File: src/rtl/uart_byte_rx.sv
// UART byte receiver: 2-FF synchronized line, 16x oversampling, 3-sample majority vote.
// Define PARITY_CHECK_EN for 8E1 frames with parity checking; default build is 8N1.
module uart_byte_rx #(
  parameter int CLK_FREQ   = 50_000_000,
  parameter int OVERSAMPLE = 16
) (
  input  logic       Clk,
  input  logic       Reset,
  input  logic [2:0] Baud_set,
  input  logic       Uart_rx,
  output logic [7:0] Data_byte,
  output logic       Rx_done,
  output logic       Frame_err,
  output logic       Parity_err,
  output logic       Uart_state
);

  localparam logic [15:0] DIV_9600   = 16'(CLK_FREQ / (9600   * OVERSAMPLE) - 1);
  localparam logic [15:0] DIV_19200  = 16'(CLK_FREQ / (19200  * OVERSAMPLE) - 1);
  localparam logic [15:0] DIV_38400  = 16'(CLK_FREQ / (38400  * OVERSAMPLE) - 1);
  localparam logic [15:0] DIV_57600  = 16'(CLK_FREQ / (57600  * OVERSAMPLE) - 1);
  localparam logic [15:0] DIV_115200 = 16'(CLK_FREQ / (115200 * OVERSAMPLE) - 1);

  typedef enum logic [2:0] {
    IDLE,
    START,
    DATA,
`ifdef PARITY_CHECK_EN
    PARITY,
`endif
    STOP
  } state_t;

  state_t      state;
  logic        rx_s1;
  logic        rx_s2;
  logic        rx_prev;
  logic [2:0]  baud_lat;
  logic [15:0] div;
  logic [15:0] div_cnt;
  logic [3:0]  tick_cnt;
  logic [2:0]  bit_cnt;
  logic [1:0]  samp;
  logic [7:0]  shift;
`ifdef PARITY_CHECK_EN
  logic        par_bit;
`endif
  logic        fall;
  logic        tick;
  logic        vote;

  assign fall = rx_prev & ~rx_s2;
  assign tick = (div_cnt == div);
  // Third sample is the live synchronized line in the tick-9 cycle.
  assign vote = (samp[0] & samp[1]) | (samp[0] & rx_s2) | (samp[1] & rx_s2);

  always_comb begin
    // NOTE: the default arm assigns div on every path, so no latch is inferred.
    case (baud_lat)
      3'd1:    div = DIV_19200;
      3'd2:    div = DIV_38400;
      3'd3:    div = DIV_57600;
      3'd4:    div = DIV_115200;
      default: div = DIV_9600;
    endcase
  end

  // NOTE: all state here uses non-blocking assignments so every register
  // samples pre-edge values, whatever order the statements are written in.
  always_ff @(posedge Clk) begin
    if (Reset) begin
      state      <= IDLE;
      rx_s1      <= 1'b1;
      rx_s2      <= 1'b1;
      rx_prev    <= 1'b1;
      baud_lat   <= '0;
      div_cnt    <= '0;
      tick_cnt   <= '0;
      bit_cnt    <= '0;
      samp       <= '0;
      shift      <= '0;
`ifdef PARITY_CHECK_EN
      par_bit    <= 1'b0;
`endif
      Data_byte  <= '0;
      Rx_done    <= 1'b0;
      Frame_err  <= 1'b0;
      Parity_err <= 1'b0;
      Uart_state <= 1'b0;
    end else begin
      rx_s1      <= Uart_rx;
      rx_s2      <= rx_s1;
      rx_prev    <= rx_s2;
      Rx_done    <= 1'b0;
      Frame_err  <= 1'b0;
      Parity_err <= 1'b0;
      case (state)
        IDLE: begin
          div_cnt  <= '0;
          tick_cnt <= '0;
          bit_cnt  <= '0;
          if (fall) begin
            state      <= START;
            baud_lat   <= Baud_set;
            Uart_state <= 1'b1;
          end
        end
        default: begin
          div_cnt <= tick ? '0 : div_cnt + 16'd1;
          if (tick) begin
            tick_cnt <= tick_cnt + 4'd1;
            if (tick_cnt == 4'd7) samp[0] <= rx_s2;
            if (tick_cnt == 4'd8) samp[1] <= rx_s2;
            case (state)
              START: begin
                if (tick_cnt == 4'd9 && vote) begin
                  state      <= IDLE;
                  Uart_state <= 1'b0;
                end else if (tick_cnt == 4'd15) begin
                  state <= DATA;
                end
              end
              DATA: begin
                if (tick_cnt == 4'd9) begin
                  shift <= {vote, shift[7:1]};
                end else if (tick_cnt == 4'd15) begin
                  bit_cnt <= bit_cnt + 3'd1;
`ifdef PARITY_CHECK_EN
                  if (bit_cnt == 3'd7) state <= PARITY;
`else
                  if (bit_cnt == 3'd7) state <= STOP;
`endif
                end
              end
`ifdef PARITY_CHECK_EN
              PARITY: begin
                if (tick_cnt == 4'd9)       par_bit <= vote;
                else if (tick_cnt == 4'd15) state   <= STOP;
              end
`endif
              STOP: begin
                // Leave at mid-stop so a back-to-back start edge is not missed.
                if (tick_cnt == 4'd9) begin
                  state      <= IDLE;
                  Uart_state <= 1'b0;
                  if (!vote) begin
                    Frame_err <= 1'b1;
`ifdef PARITY_CHECK_EN
                  end else if (^{shift, par_bit}) begin
                    Parity_err <= 1'b1;
`endif
                  end else begin
                    Data_byte <= shift;
                    Rx_done   <= 1'b1;
                  end
                end
              end
              default: begin
                state      <= IDLE;
                Uart_state <= 1'b0;
              end
            endcase
          end
        end
      endcase
    end
  end

endmodule
File: config.mk
export PLATFORM = ihp-sg13g2
export DESIGN_NAME = uart_byte_rx
export DESIGN_NICKNAME = d
export VERILOG_FILES = /design/src/rtl/uart_byte_rx.sv
export SDC_FILE = /design/constraint.sdc
export NUM_CORES = 1
export LEC_CHECK = 0
export ABC_CLOCK_PERIOD_IN_PS = 1700
export BUFFER_PORTS_ARGS = -buffer_cell sg13g2_buf_4
export CORE_ASPECT_RATIO = 0.6
export CORE_MARGIN = 24
export CORE_UTILIZATION = 61
export CTS_BUF_LIST = sg13g2_buf_8
export CTS_CLUSTER_DIAMETER = 60
export DETAILED_ROUTE_END_ITERATION = 16
export PLACE_DENSITY = 0.83
export REMOVE_ABC_BUFFERS = 1
export SETUP_SLACK_MARGIN = 0.4
export SLEW_MARGIN = 20
export SYNTH_ARGS = -nofsm -noshare
export SYNTH_HDL_FRONTEND = slang
export SYNTH_SLANG_ARGS = --single-unit
export TNS_END_PERCENT = 100
File: constraint.sdc
create_clock -name Clk -period 1.7 [get_ports Clk]
set_input_delay 0 -clock Clk [delete_from_list [all_inputs] [get_ports Clk]]
set_output_delay 0 -clock Clk [all_outputs]
set_load 0.01 [all_outputs]
# Yosys cells after proc, flatten, opt, wreduce, memory -nomap -nowiden
# Cells that the tools add are included.
# totals
regBits	53
elab_cells	83
inputBits	6
# op_classes
reduce_logical	14
eq_ne	21
bitwise	11
n_mux	19
n_addsub	3
# ops
operator	count
9-bit case mux with 4 select lines	1
3-bit 2-to-1 mux	9
16-bit by 1-bit adder with 16-bit output (second input constant)	1
16-bit == test	1
3-bit by 2-bit != test with 1-bit output (second input constant)	5
3-bit by 2-bit == test with 1-bit output (second input constant)	4
4-bit == test (second input constant)	3
5-bit AND reduction	2
3-bit case mux with 3 select lines	1
4-bit AND reduction	2
1-bit 2-to-1 mux	7
7-bit AND reduction	1
3-bit by 1-bit == test with 1-bit output (second input constant)	2
3-bit == test (second input constant)	2
3-bit AND reduction	2
1-bit NOT	5
5-bit OR reduction	1
4-bit by 1-bit adder with 4-bit output (second input constant)	1
1-bit bitwise AND	4
4-bit by 3-bit == test with 1-bit output (second input constant)	1
4-bit by 3-bit != test with 1-bit output (second input constant)	1
3-bit by 1-bit adder with 3-bit output (second input constant)	1
3-bit logical NOT	1
1-bit case mux with 3 select lines	1
other kinds (8)	9

# Logic depth before layout (Yosys ltp)
# Gate-level depths: netlist of run 1.
# depth
word_depth	8
depth_mapped	8
depth_no_buf	6

# Least setup slack after synthesis of run 1
# OpenSTA, ideal clock, no wires.
# synth_timing
kind	register to register
startpoint	register baud_lat[0]
endpoint	register bit_cnt[0]
path_buffers	1
path_slack_ns	0.396
synth_period_minus_slack_ns	1.304
t_required_ns	1.578
arrival_time_ns	1.182
setup_time_ns	0.122
stages_incl_launch_ff	8
path_cell_list	dfrbpq_1 > nor2b_2 > nand4_1 > a21oi_1 > nand4_1 > buf_4 > nor4_2 > mux2_1
# synth_via
elab_chain_len	4
elab_cells_between_ends	7
classes_between	5 x eq/ne; 1 x mux; 1 x reduce/logical
# synth_lines
item	line	text
start: declaration	38	logic [2:0] baud_lat;
start signal: assignment	104	baud_lat <= Baud_set;
3-bit == test (tied with other cells)	59	case (baud_lat)
9-bit case mux with 4 select lines *	59	
16-bit == test *	53	assign tick = (div_cnt == div);
4-bit AND reduction (no line) *	n/a	
end signal: assignment	127	bit_cnt <= bit_cnt + 3'd1;
end: declaration	42	logic [2:0] bit_cnt;
# Every way passes the cells marked *; elsewhere a longest branch is shown, timed or not.
# A chain may end at the register's enable or synchronous reset.

# Worst setup path after layout of run 1
# layout_timing
startpoint	register baud_lat[0]
endpoint	register shift[0]
# layout_via
elab_chain_len	4
elab_cells_between_ends	7
classes_between	5 x eq/ne; 1 x mux; 1 x reduce/logical
# layout_lines
item	line	text
3-bit == test (tied with other cells)	59	
9-bit case mux with 4 select lines *	59	
16-bit == test *	53	
4-bit AND reduction (no line) *	n/a	
end signal: assignment	125	shift <= {vote, shift[7:1]};
end: declaration	44	logic [7:0] shift;
# Marks and branches as above.

==> flow_summary_export.csv, run 1 <==
group,metric,value,unit
run_status,outcome,"finished, final reports clean",
pwr,p_leak,121,nW
drt,vias,2190,
sta,finalHoldViolCount,0,
worst_setup_path,cp-end-kind,"register",
finish,drive_above_1_share,0.198,
logic_synthesis,syn-mean-instance-area,17.8,µm²
worst_setup_path,startpoint,"baud_lat[0]",
worst_setup_path,startpoint_type,"register",
floorplanning,die_w,164,µm
clocking,cts_tree,"done",
clocking,clock_path_buffers,2,
worst_setup_path,cp.arrival,1.46,ns
drt,postRouteAntennaNets,0,
sta,max_slew_margin,0.873,
worst_setup_path,r2r_setup_slack,0.30,ns
worst_setup_path,critical_path_class,"register to register",
floorplanning,initial_core_util,0.663,
sta,final.setup.worst_slack,0.301,ns
drt,drt-total-wl,8670,µm
floorplanning,std_cell_rows,17,
finish,syn_to_final_growth,25.3,%
worst_setup_path,r2r_end,"shift[0]",
hold_path,hold_end,"rx_s1",
placed_design,gp_congestion,0.490,
drt,drc,0,
finish,final_cells,379,
finish,nNetsFinal,383,
clocking,cts_buffers,9,
sta,worst_pin_slew,0.319,ns
sta,finClkSkew,0.00422,ns
clocking,cts.sinks,52,
pwr,power.density,401,nW/µm²
clocking,clk_latency,0.18,ns
logic_synthesis,yosysSeqAreaShare,0.515,
placed_design,dp_slack,0.166,ns
grt,grt_pass1_vias,2264,
floorplanning,die_area,19300,µm²
floorplanning,chipHeight,118,µm
grt,grt_antenna_before_repair,0,
floorplanning,core,7460,µm²
worst_setup_path,path_cells,"or2_1 > a22oi_1 > o21ai_1 > nand4_1 > or4_2 > buf_8 > mux2_1",
worst_setup_path,cp_slowest_cell,"or4_2",
clocking,cts-root-buf,"buf_8",
drt,drt_iter0_markers,157,
sta,drv_fanout,0,
logic_synthesis,synth-seq-cells,52,
hold_path,hold_class,"input port to register",
logic_synthesis,synth_area_leaders,"dfrbpq_1 52%, mux2_1 9.2%, nor2_1 4.7%",
grt,grt_overflow,0,
floorplanning,io_pins,18,
sta,rsz0062_at_grt,"yes",
sta,post-route-min-period,1.40,ns
clocking,path_clk_slew,0.03,ns
placed_design,placed_cells,343,
pwr,peakVddDrop,4.43,mV
logic_synthesis,synth_commonest_cells,"52 x dfrbpq_1, 32 x nor2_1, 25 x mux2_1",
placed_design,hpwl,6030,µm
worst_setup_path,reg2reg_from,"baud_lat[0]",
sta,holdWs,0.0364,ns
worst_setup_path,max_stage_delay,0.28,ns
clocking,htree_levels,3,
logic_synthesis,synth_cell_types,34,
logic_synthesis,synthCells,278,
logic_synthesis,yosysTopAreaCell,"dfrbpq_1",
drt,wl_per_cell,22.9,µm
hold_path,min-delay-start,"Reset",
sta,drv_slew,0,
worst_setup_path,worst-path-max-fanout,8,
placed_design,portBuffers,16,
grt,grt_max_degree,9,
floorplanning,taps,0,
worst_setup_path,cp.required,1.76,ns
worst_setup_path,reg2regPathDepth,7,
drt,vias_per_cell,5.78,
grt,grt_usage,0.0634,
grt,grt_pass1_wl,13900,µm
finish,antenna_cells,0,
sta,post-route-period-util,0.823,
sta,max_freq,715,MHz
logic_synthesis,yosysTopAreaCellShare,0.515,
logic_synthesis,ys_warn_count,1,
drt,dr.pass1.iters,4,
logic_synthesis,synth_flop_cell,"dfrbpq_1",
job,maxCapViolations,0,
hold_path,min_path_cells,2,
logic_synthesis,synth_area,4950,µm²
sta,setup_viol,0,
logic_synthesis,yosysMostFrequentCell,"dfrbpq_1",
pwr,power.total,2.49,mW
logic make-up after synthesis:
family / Yosys count / synth area share
DFF: 52 / 0.515
other: 2 / 0.00293
xor gates and xnor gates: 18 / 0.0528
and+or+nand+nor: 133 / 0.252
AOI/OAI and AO/OA: 24 / 0.0502
muxes: 25 / 0.0917
buffers and inverters: 24 / 0.0356
worst max-delay path, delay by kind of cell, from the launching register on:
kind,cells,cell delay [ns]
DFF,1,0.23
AOI/OAI and AO/OA,2,0.24
muxes,1,0.14
and+or+nand+nor,3,0.57
buffers and inverters,1,0.10
routing by layer:
layer   part of all wire  vias up  GRT usage  wire (µm)
Metal2              0.49      964      0.152       4210
Metal4             0.055        0    0.00464        481
Metal5                 0        -          0          0
Metal1                 -     1136          -          -
Metal3              0.46       90      0.103       3980
sequential cells by signal (all words and copies together) (netlist names):
name        flops
tick_cnt        4
samp            2
state           2
bit_cnt         3
rx_prev         1
rx_s1           1
Uart_state      1
Rx_done         1
shift           8
Data_byte       8
Frame_err       1
rx_s2           1
div_cnt        16
baud_lat        3
how the worst max path moves through the flow:
| stage | endpoint | cells past startpoint |
|---|---|---|
| 6_report | shift[0] | 7 |
| 5_1_grt | shift[0] | 7 |
| 4_1_cts | shift[0] | 7 |
| 3_5_place_dp | shift[0] | 5 |
| 3_3_place_gp | div_cnt[13] | 8 |
| 2_1_floorplan | div_cnt[10] | 6 |
report_power, final:
| part | total, mW | switching [mW] | internal, mW |
|---|---|---|---|
| Combinational | 0.114 | 0.0678 | 0.0463 |
| Sequential | 1.67 | 0.0102 | 1.66 |
| Clock | 0.701 | 0.304 | 0.397 |
layout by cell type (no fill, tap or decap), drive strengths merged, types with 2 or more instances in the layout:
cell type and count:
dfrbpq 52, nand4 9, and2 8, nor3 6, buf 56, and3 3, xor2 8, tiehi 52
a21o 2, nor2b 21, or2 8, inv 14, nand3 10, nand3b 4, nor4 7, xnor2 10
a21oi 8, and4 3, nor2 33, nand2b 5, dlygate4sd3 4, o21ai 9, mux2 25, a221oi 4
nand2 14
layout make-up:
| type | instances | area, µm² |
|---|---|---|
| clock buffers | 9 | 212 |
| clock inverters | 4 | 21.8 |
| fillers | 274 | 1270 |
| inverters | 10 | 56.2 |
| multi-input cells | 200 | 2340 |
| flip-flops and latches | 52 | 2550 |
| tie cells | 53 | 385 |
| repair buffers | 51 | 624 |
stage by stage:
stage | util | setup TNS (ns) | area [µm²]
2_1_floorplan | - | -1.56 | 5190
3_3_place_gp | 0.739 | 0 | 5510
3_5_place_dp | 0.739 | 0 | 5510
4_1_cts | 0.816 | 0 | 6090
5_1_grt | 0.830 | 0 | 6200
6_report | 0.830 | 0 | 6200
timing repair:
action / 4_1_cts / 5_1_grt
hold buffers: 4 / 0
pin swaps: 27 / 11
gates resized for setup: 35 / 10
hold endpoints to repair: 4 / 0
setup buffers: 14 / 5
endpoints found under the setup margin: 46 / 46
Note: power is estimated with default switching activity, not from simulation.
==> run 2: changes to the inputs <==
--- a/config.mk
+++ b/config.mk
@@ -5,7 +5,7 @@
 export SDC_FILE = /design/constraint.sdc
 export NUM_CORES = 1
 export LEC_CHECK = 0
-export ABC_CLOCK_PERIOD_IN_PS = 1700
+export ABC_CLOCK_PERIOD_IN_PS = 1450
 export BUFFER_PORTS_ARGS = -buffer_cell sg13g2_buf_4
 export CORE_ASPECT_RATIO = 0.6
 export CORE_MARGIN = 24
==> constraint.sdc (replaced) <==
create_clock -name Clk -period 1.45 [get_ports Clk]
set_input_delay 0 -clock Clk [delete_from_list [all_inputs] [get_ports Clk]]
set_output_delay 0 -clock Clk [all_outputs]
set_load 0.01 [all_outputs]
==> flow_summary_export.csv, run 2 (synthesized netlist as in run 1, its figures left out) <==
group,metric,value,unit
finish,final_util,0.844,
finish,layout_commonest_cell,"tiehi",
clocking,cts.sinks,52,
floorplanning,taps,0,
placed_design,gp_congestion,0.459,
clocking,cts_buffers,9,
worst_setup_path,startpoint,"baud_lat[0]",
worst_setup_path,critical_path_class,"register to register",
sta,worst_pin_slew,0.261,ns
clocking,holdBufCountCts,0,
floorplanning,core,7460,µm²
finish,regMostFlops,"div_cnt",
sta,post-route-period-util,1.02,
run_status,outcome,"finished with violations",
worst_setup_path,startpoint_type,"register",
clocking,cts-root-buf,"buf_8",
floorplanning,io_pins,18,
clocking,clock_path_buffers,2,
clocking,htree_levels,3,
placed_design,portBuffers,16,
drt,vias_per_cell,5.91,
worst_setup_path,worst-path-max-fanout,8,
hold_path,hold_class,"input port to register",
finish,final_cells,387,
finish,nNetsFinal,391,
sta,drv_fanout,0,
sta,finalHoldViolCount,0,
sta,final.setup.worst_slack,-0.0273,ns
finish,final_cell_mix,"52 x tiehi, 49 x dfrbpq_1, 27 x buf_1",
drt,route.layer.metal2.wl,4380,µm
drt,top_layer,"Metal5",
drt,vias,2286,
drt,drc,0,
drt,dr_wl_metal4,596,µm
floorplanning,std_cell_rows,17,
sta,setup_viol,2,
pwr,p_leak,123,nW
grt,grt_max_degree,9,
sta,holdWs,0.0158,ns
floorplanning,die_w,164,µm
finish,top_regs,"div_cnt (16), Data_byte (8), shift (8)",
sta,max_freq,677,MHz
finish,antenna_cells,0,
sta,drv_slew,0,
grt,grt_pass1_vias,2231,
run_status,violations,"setup timing",
clocking,cts_tree,"done",
worst_setup_path,cp-end-kind,"register",
worst_setup_path,reg2reg_from,"baud_lat[0]",
drt,drt-total-wl,9160,µm
finish,largest_reg_flops,16,
worst_setup_path,cp.required,1.50,ns
drt,wl_per_cell,23.7,µm
placed_design,placed_cells,349,
grt,grt_pass1_wl,13600,µm
pwr,power.density,463,nW/µm²
floorplanning,initial_core_util,0.663,
grt,grt_antenna_before_repair,0,
clocking,path_clk_slew,0.03,ns
finish,syn_to_final_growth,27.4,%
pwr,peakVddDrop,8.63,mV
floorplanning,chipHeight,118,µm
job,maxCapViolations,0,
drt,drt_iter0_markers,176,
sta,finClkSkew,0.00427,ns
sta,max_slew_margin,0.896,
drt,postRouteAntennaNets,0,
finish,n_fill_cell,230,
finish,drive_above_1_share,0.207,
sta,rsz0062_at_grt,"yes",
worst_setup_path,cp.arrival,1.53,ns
hold_path,min-delay-start,"Uart_rx",
drt,route.metal3.wl,4120,µm
grt,grt_usage,0.0607,
drt,dr.pass1.iters,4,
sta,post-route-min-period,1.48,ns
placed_design,hpwl,5860,µm
floorplanning,die_area,19300,µm²
grt,grt_overflow,0,
clocking,clk_latency,0.17,ns
## run 2: changes by cell type in the layout (fill, tap and decap cells not counted), sizes merged
cell / previous run / this run
dlygate4sd3: 4 / 0
buf: 56 / 68
## run 2: routing by layer
layer,GRT usage,up-vias
Metal2,0.138,1025
Metal3,0.107,102
Metal4,0.00139,5
Metal5,0,-
Metal1,-,1154
## run 2: final timing paths
kind         cells past startpoint    endpoint  slack (ns)
max                             10  div_cnt[8]       -0.03
min reg2reg                      1       rx_s2        0.30
max reg2reg                     10  div_cnt[8]       -0.03
min                              2       rx_s1        0.02
## run 2: final cells by class
type                            count  area (µm²)  share of cell area
Sequential cell                    52        2550               0.405
Multi-Input combinational cell    200        2360               0.374
Timing Repair Buffer               59         715               0.113
Tie cell                           53         385              0.0611
Clock buffer                        9         212              0.0337
Inverter                           10        56.2             0.00893
Clock inverter                      4        21.8             0.00346
## run 2: metrics by stage
stage | power [mW] | setup slack (ns) | cell area [µm²] | TNS [ns]
finish | 2.92 | -0.0273 | 6300 | -0.0466
global route | 2.99 | -0.111 | 6300 | -1.78
CTS | 2.90 | 0.0755 | 6060 | 0
detailed placement | 2.07 | -0.0198 | 5570 | -0.119
global placement | 2.07 | 0.0277 | 5570 | 0
floorplan | 2.03 | -0.338 | 5190 | -9.63
## run 2: critical path: stages (launching register included)
cell      delay (ns)
dfrbpq_2        0.23
nor2b_2         0.15
nand4_1         0.14
o21ai_1         0.08
nand4_1         0.18
buf_4           0.14
o21ai_1         0.10
buf_2           0.14
buf_1           0.08
buf_2           0.08
nor2_2          0.03
## run 2: timing repair
action | 4_1_cts | 5_1_grt
setup buffers | 17 | 8
endpoints found under the setup margin | 49 | 49
pin swaps | 12 | 28
resized for setup | 19 | 32
## run 2: report_power, final
group	switching (mW)	total (mW)	internal, mW
sequential	0.0121	1.96	1.95
combinational	0.0853	0.148	0.0629
clock	0.346	0.811	0.465
total	0.443	2.92	2.48
==> run 3: changes to the inputs <==
--- a/config.mk
+++ b/config.mk
@@ -13,7 +13,7 @@
 export CTS_BUF_LIST = sg13g2_buf_8
 export CTS_CLUSTER_DIAMETER = 60
 export DETAILED_ROUTE_END_ITERATION = 16
-export PLACE_DENSITY = 0.83
+export PLACE_DENSITY = 0.92
 export REMOVE_ABC_BUFFERS = 1
 export SETUP_SLACK_MARGIN = 0.4
 export SLEW_MARGIN = 20
==> flow_summary_export.csv, run 3 (synthesized netlist as in run 1, its figures left out) <==
group,metric,value,unit
sta,rsz0062_at_grt,"yes",
worst_setup_path,crit_family,"simple AND/OR/NAND/NOR gates",
drt,route.layer.metal2.wl,5040,µm
grt,grt_antenna_before_repair,0,
floorplanning,initial_core_util,0.663,
floorplanning,core,7460,µm²
finish,largest_reg_flops,16,
drt,dr_wl_metal4,668,µm
floorplanning,die_w,164,µm
drt,postRouteAntennaNets,0,
sta,max_slew_margin,0.847,
run_status,outcome,"finished with violations",
drt,route.metal3.wl,4110,µm
clocking,clk_latency,0.18,ns
finish,final_cell_mix,"52 x tiehi, 47 x dfrbpq_1, 25 x mux2_1, 25 x buf_1, 20 x nor2b_1",
drt,drt-total-wl,9820,µm
clocking,cts_tree,"done",
grt,gr-usage-metal3,0.107,
drt,drt_iter0_markers,175,
clocking,path_clk_slew,0.03,ns
worst_setup_path,cp.arrival,1.55,ns
worst_setup_path,startpoint_type,"register",
run_status,violations,"setup timing",
worst_setup_path,reg2regPathDepth,8,
worst_setup_path,max_stage_delay,0.23,ns
worst_setup_path,worst-path-max-fanout,7,
worst_setup_path,cp_num_buf_inv,2,
finish,final_util,0.842,
sta,post-route-period-util,1.03,
worst_setup_path,critical_path_class,"register to register",
sta,drv_slew,0,
finish,final_cells,390,
sta,setup_viol,24,
sta,post-route-min-period,1.49,ns
grt,grt_max_degree,9,
worst_setup_path,reg2reg_from,"baud_lat[1]",
finish,syn_to_final_growth,27.1,%
pwr,power.total,2.92,mW
worst_setup_path,path_depth,8,
floorplanning,io_pins,18,
clocking,htree_levels,3,
placed_design,dp_slack,-0.159,ns
clocking,cts-root-buf,"buf_8",
finish,regMostFlops,"div_cnt",
grt,grt_pass1_wl,15000,µm
worst_setup_path,cp.required,1.51,ns
placed_design,hpwl,6440,µm
finish,top_regs,"div_cnt (16), Data_byte (8), shift (8)",
sta,final.setup.worst_slack,-0.0387,ns
sta,holdWs,0.325,ns
pwr,power.density,464,nW/µm²
sta,worst_pin_slew,0.383,ns
worst_setup_path,r2r_end,"bit_cnt[0]",
pwr,p_leak,119,nW
sta,finClkSkew,0.00350,ns
sta,max_freq,672,MHz
drt,wl_per_cell,25.2,µm
placed_design,portBuffers,16,
worst_setup_path,startpoint,"baud_lat[1]",
placed_design,placed_cells,352,
placed_design,gp_congestion,0.459,
finish,antenna_cells,0,
finish,nNetsFinal,394,
finish,drive_above_1_share,0.197,
worst_setup_path,r2r_setup_slack,-0.04,ns
grt,grt_util_metal2,0.171,
grt,grt_pass1_vias,2313,
clocking,cts_buffers,9,
clocking,cts.sinks,52,
finish,layout_commonest_cell,"tiehi",
drt,vias_per_cell,6.07,
job,maxCapViolations,0,
worst_setup_path,crit_end,"bit_cnt[0]",
grt,grt_overflow,0,
worst_setup_path,cp-end-kind,"register",
grt,busiest_layer,"Metal2",
floorplanning,taps,0,
hold_path,hold_class,"register to register",
floorplanning,std_cell_rows,17,
sta,drv_fanout,0,
clocking,clock_path_buffers,2,
drt,vias,2368,
sta,finalHoldViolCount,0,
drt,dr.pass1.iters,4,
drt,drc,0,
worst_setup_path,path_cells,"or2_1 > a22oi_1 > o21ai_1 > nand4_1 > buf_2 > buf_1 > nor4_2 > mux2_1",
pwr,peakVddDrop,4.54,mV
floorplanning,chipHeight,118,µm
floorplanning,die_area,19300,µm²
worst_setup_path,cp_slowest_cell,"dfrbpq_2",
grt,grt_usage,0.0680,
grt,use_metal4,0.000928,
[run 3: cell type report]
| cell class | count | area [µm²] |
|---|---|---|
| repair buffers | 62 | 719 |
| inverters | 10 | 58.1 |
| clock buffers | 9 | 212 |
| tie cells | 53 | 385 |
| fillers | 251 | 1180 |
| multi-input cells | 200 | 2330 |
| clock inverters | 4 | 21.8 |
| flip-flops and latches | 52 | 2560 |
[run 3: stage by stage]
| stage | area [µm²] | TNS [ns] |
|---|---|---|
| 2_1_floorplan | 5190 | -9.63 |
| 3_3_place_gp | 5610 | 0 |
| 3_5_place_dp | 5610 | -1.90 |
| 4_1_cts | 6160 | 0 |
| 5_1_grt | 6290 | -1.91 |
| 6_report | 6290 | -0.343 |
[run 3: timing repair]
item                       4_1_cts  5_1_grt
hold buffers                     4        1
cloned                           0        0
setup endpoints to repair       46       49
pin swaps                       27       13
gates resized for setup         33       12
hold endpoints to repair         4        1
setup buffers                   12        8
[run 3: worst min-delay path by stage]
stage / from / end / slack, ns / cells after the start
floorplan: Reset / baud_lat[0] / 0.05 / 1
global placement: Reset / state[0] / 0.15 / 2
detailed placement: Reset / state[0] / 0.15 / 2
CTS: Uart_rx / rx_s1 / 0.0005 / 2
global route: rx_s1 / rx_s2 / 0.33 / 1
finish: rx_s1 / rx_s2 / 0.33 / 1
[run 3: routing by layer]
metal | share of wire | vias to the layer above
Metal1 | - | 1160
Metal2 | 0.51 | 1076
Metal3 | 0.42 | 132
Metal4 | 0.068 | 0
Metal5 | 0 | -
[run 3: worst reg2reg max path, stage delays in order, from the launching register on]
cell and delay, ns:
dfrbpq_2 0.23, or2_1 0.11, a22oi_1 0.12, o21ai_1 0.15
nand4_1 0.19, buf_2 0.16, buf_1 0.10, nor4_2 0.12
mux2_1 0.19
[run 3: report_power, final]
group | switching [mW] | internal, mW
logic | 0.0872 | 0.0593
clock network | 0.345 | 0.465
registers | 0.0117 | 1.95
total | 0.444 | 2.47
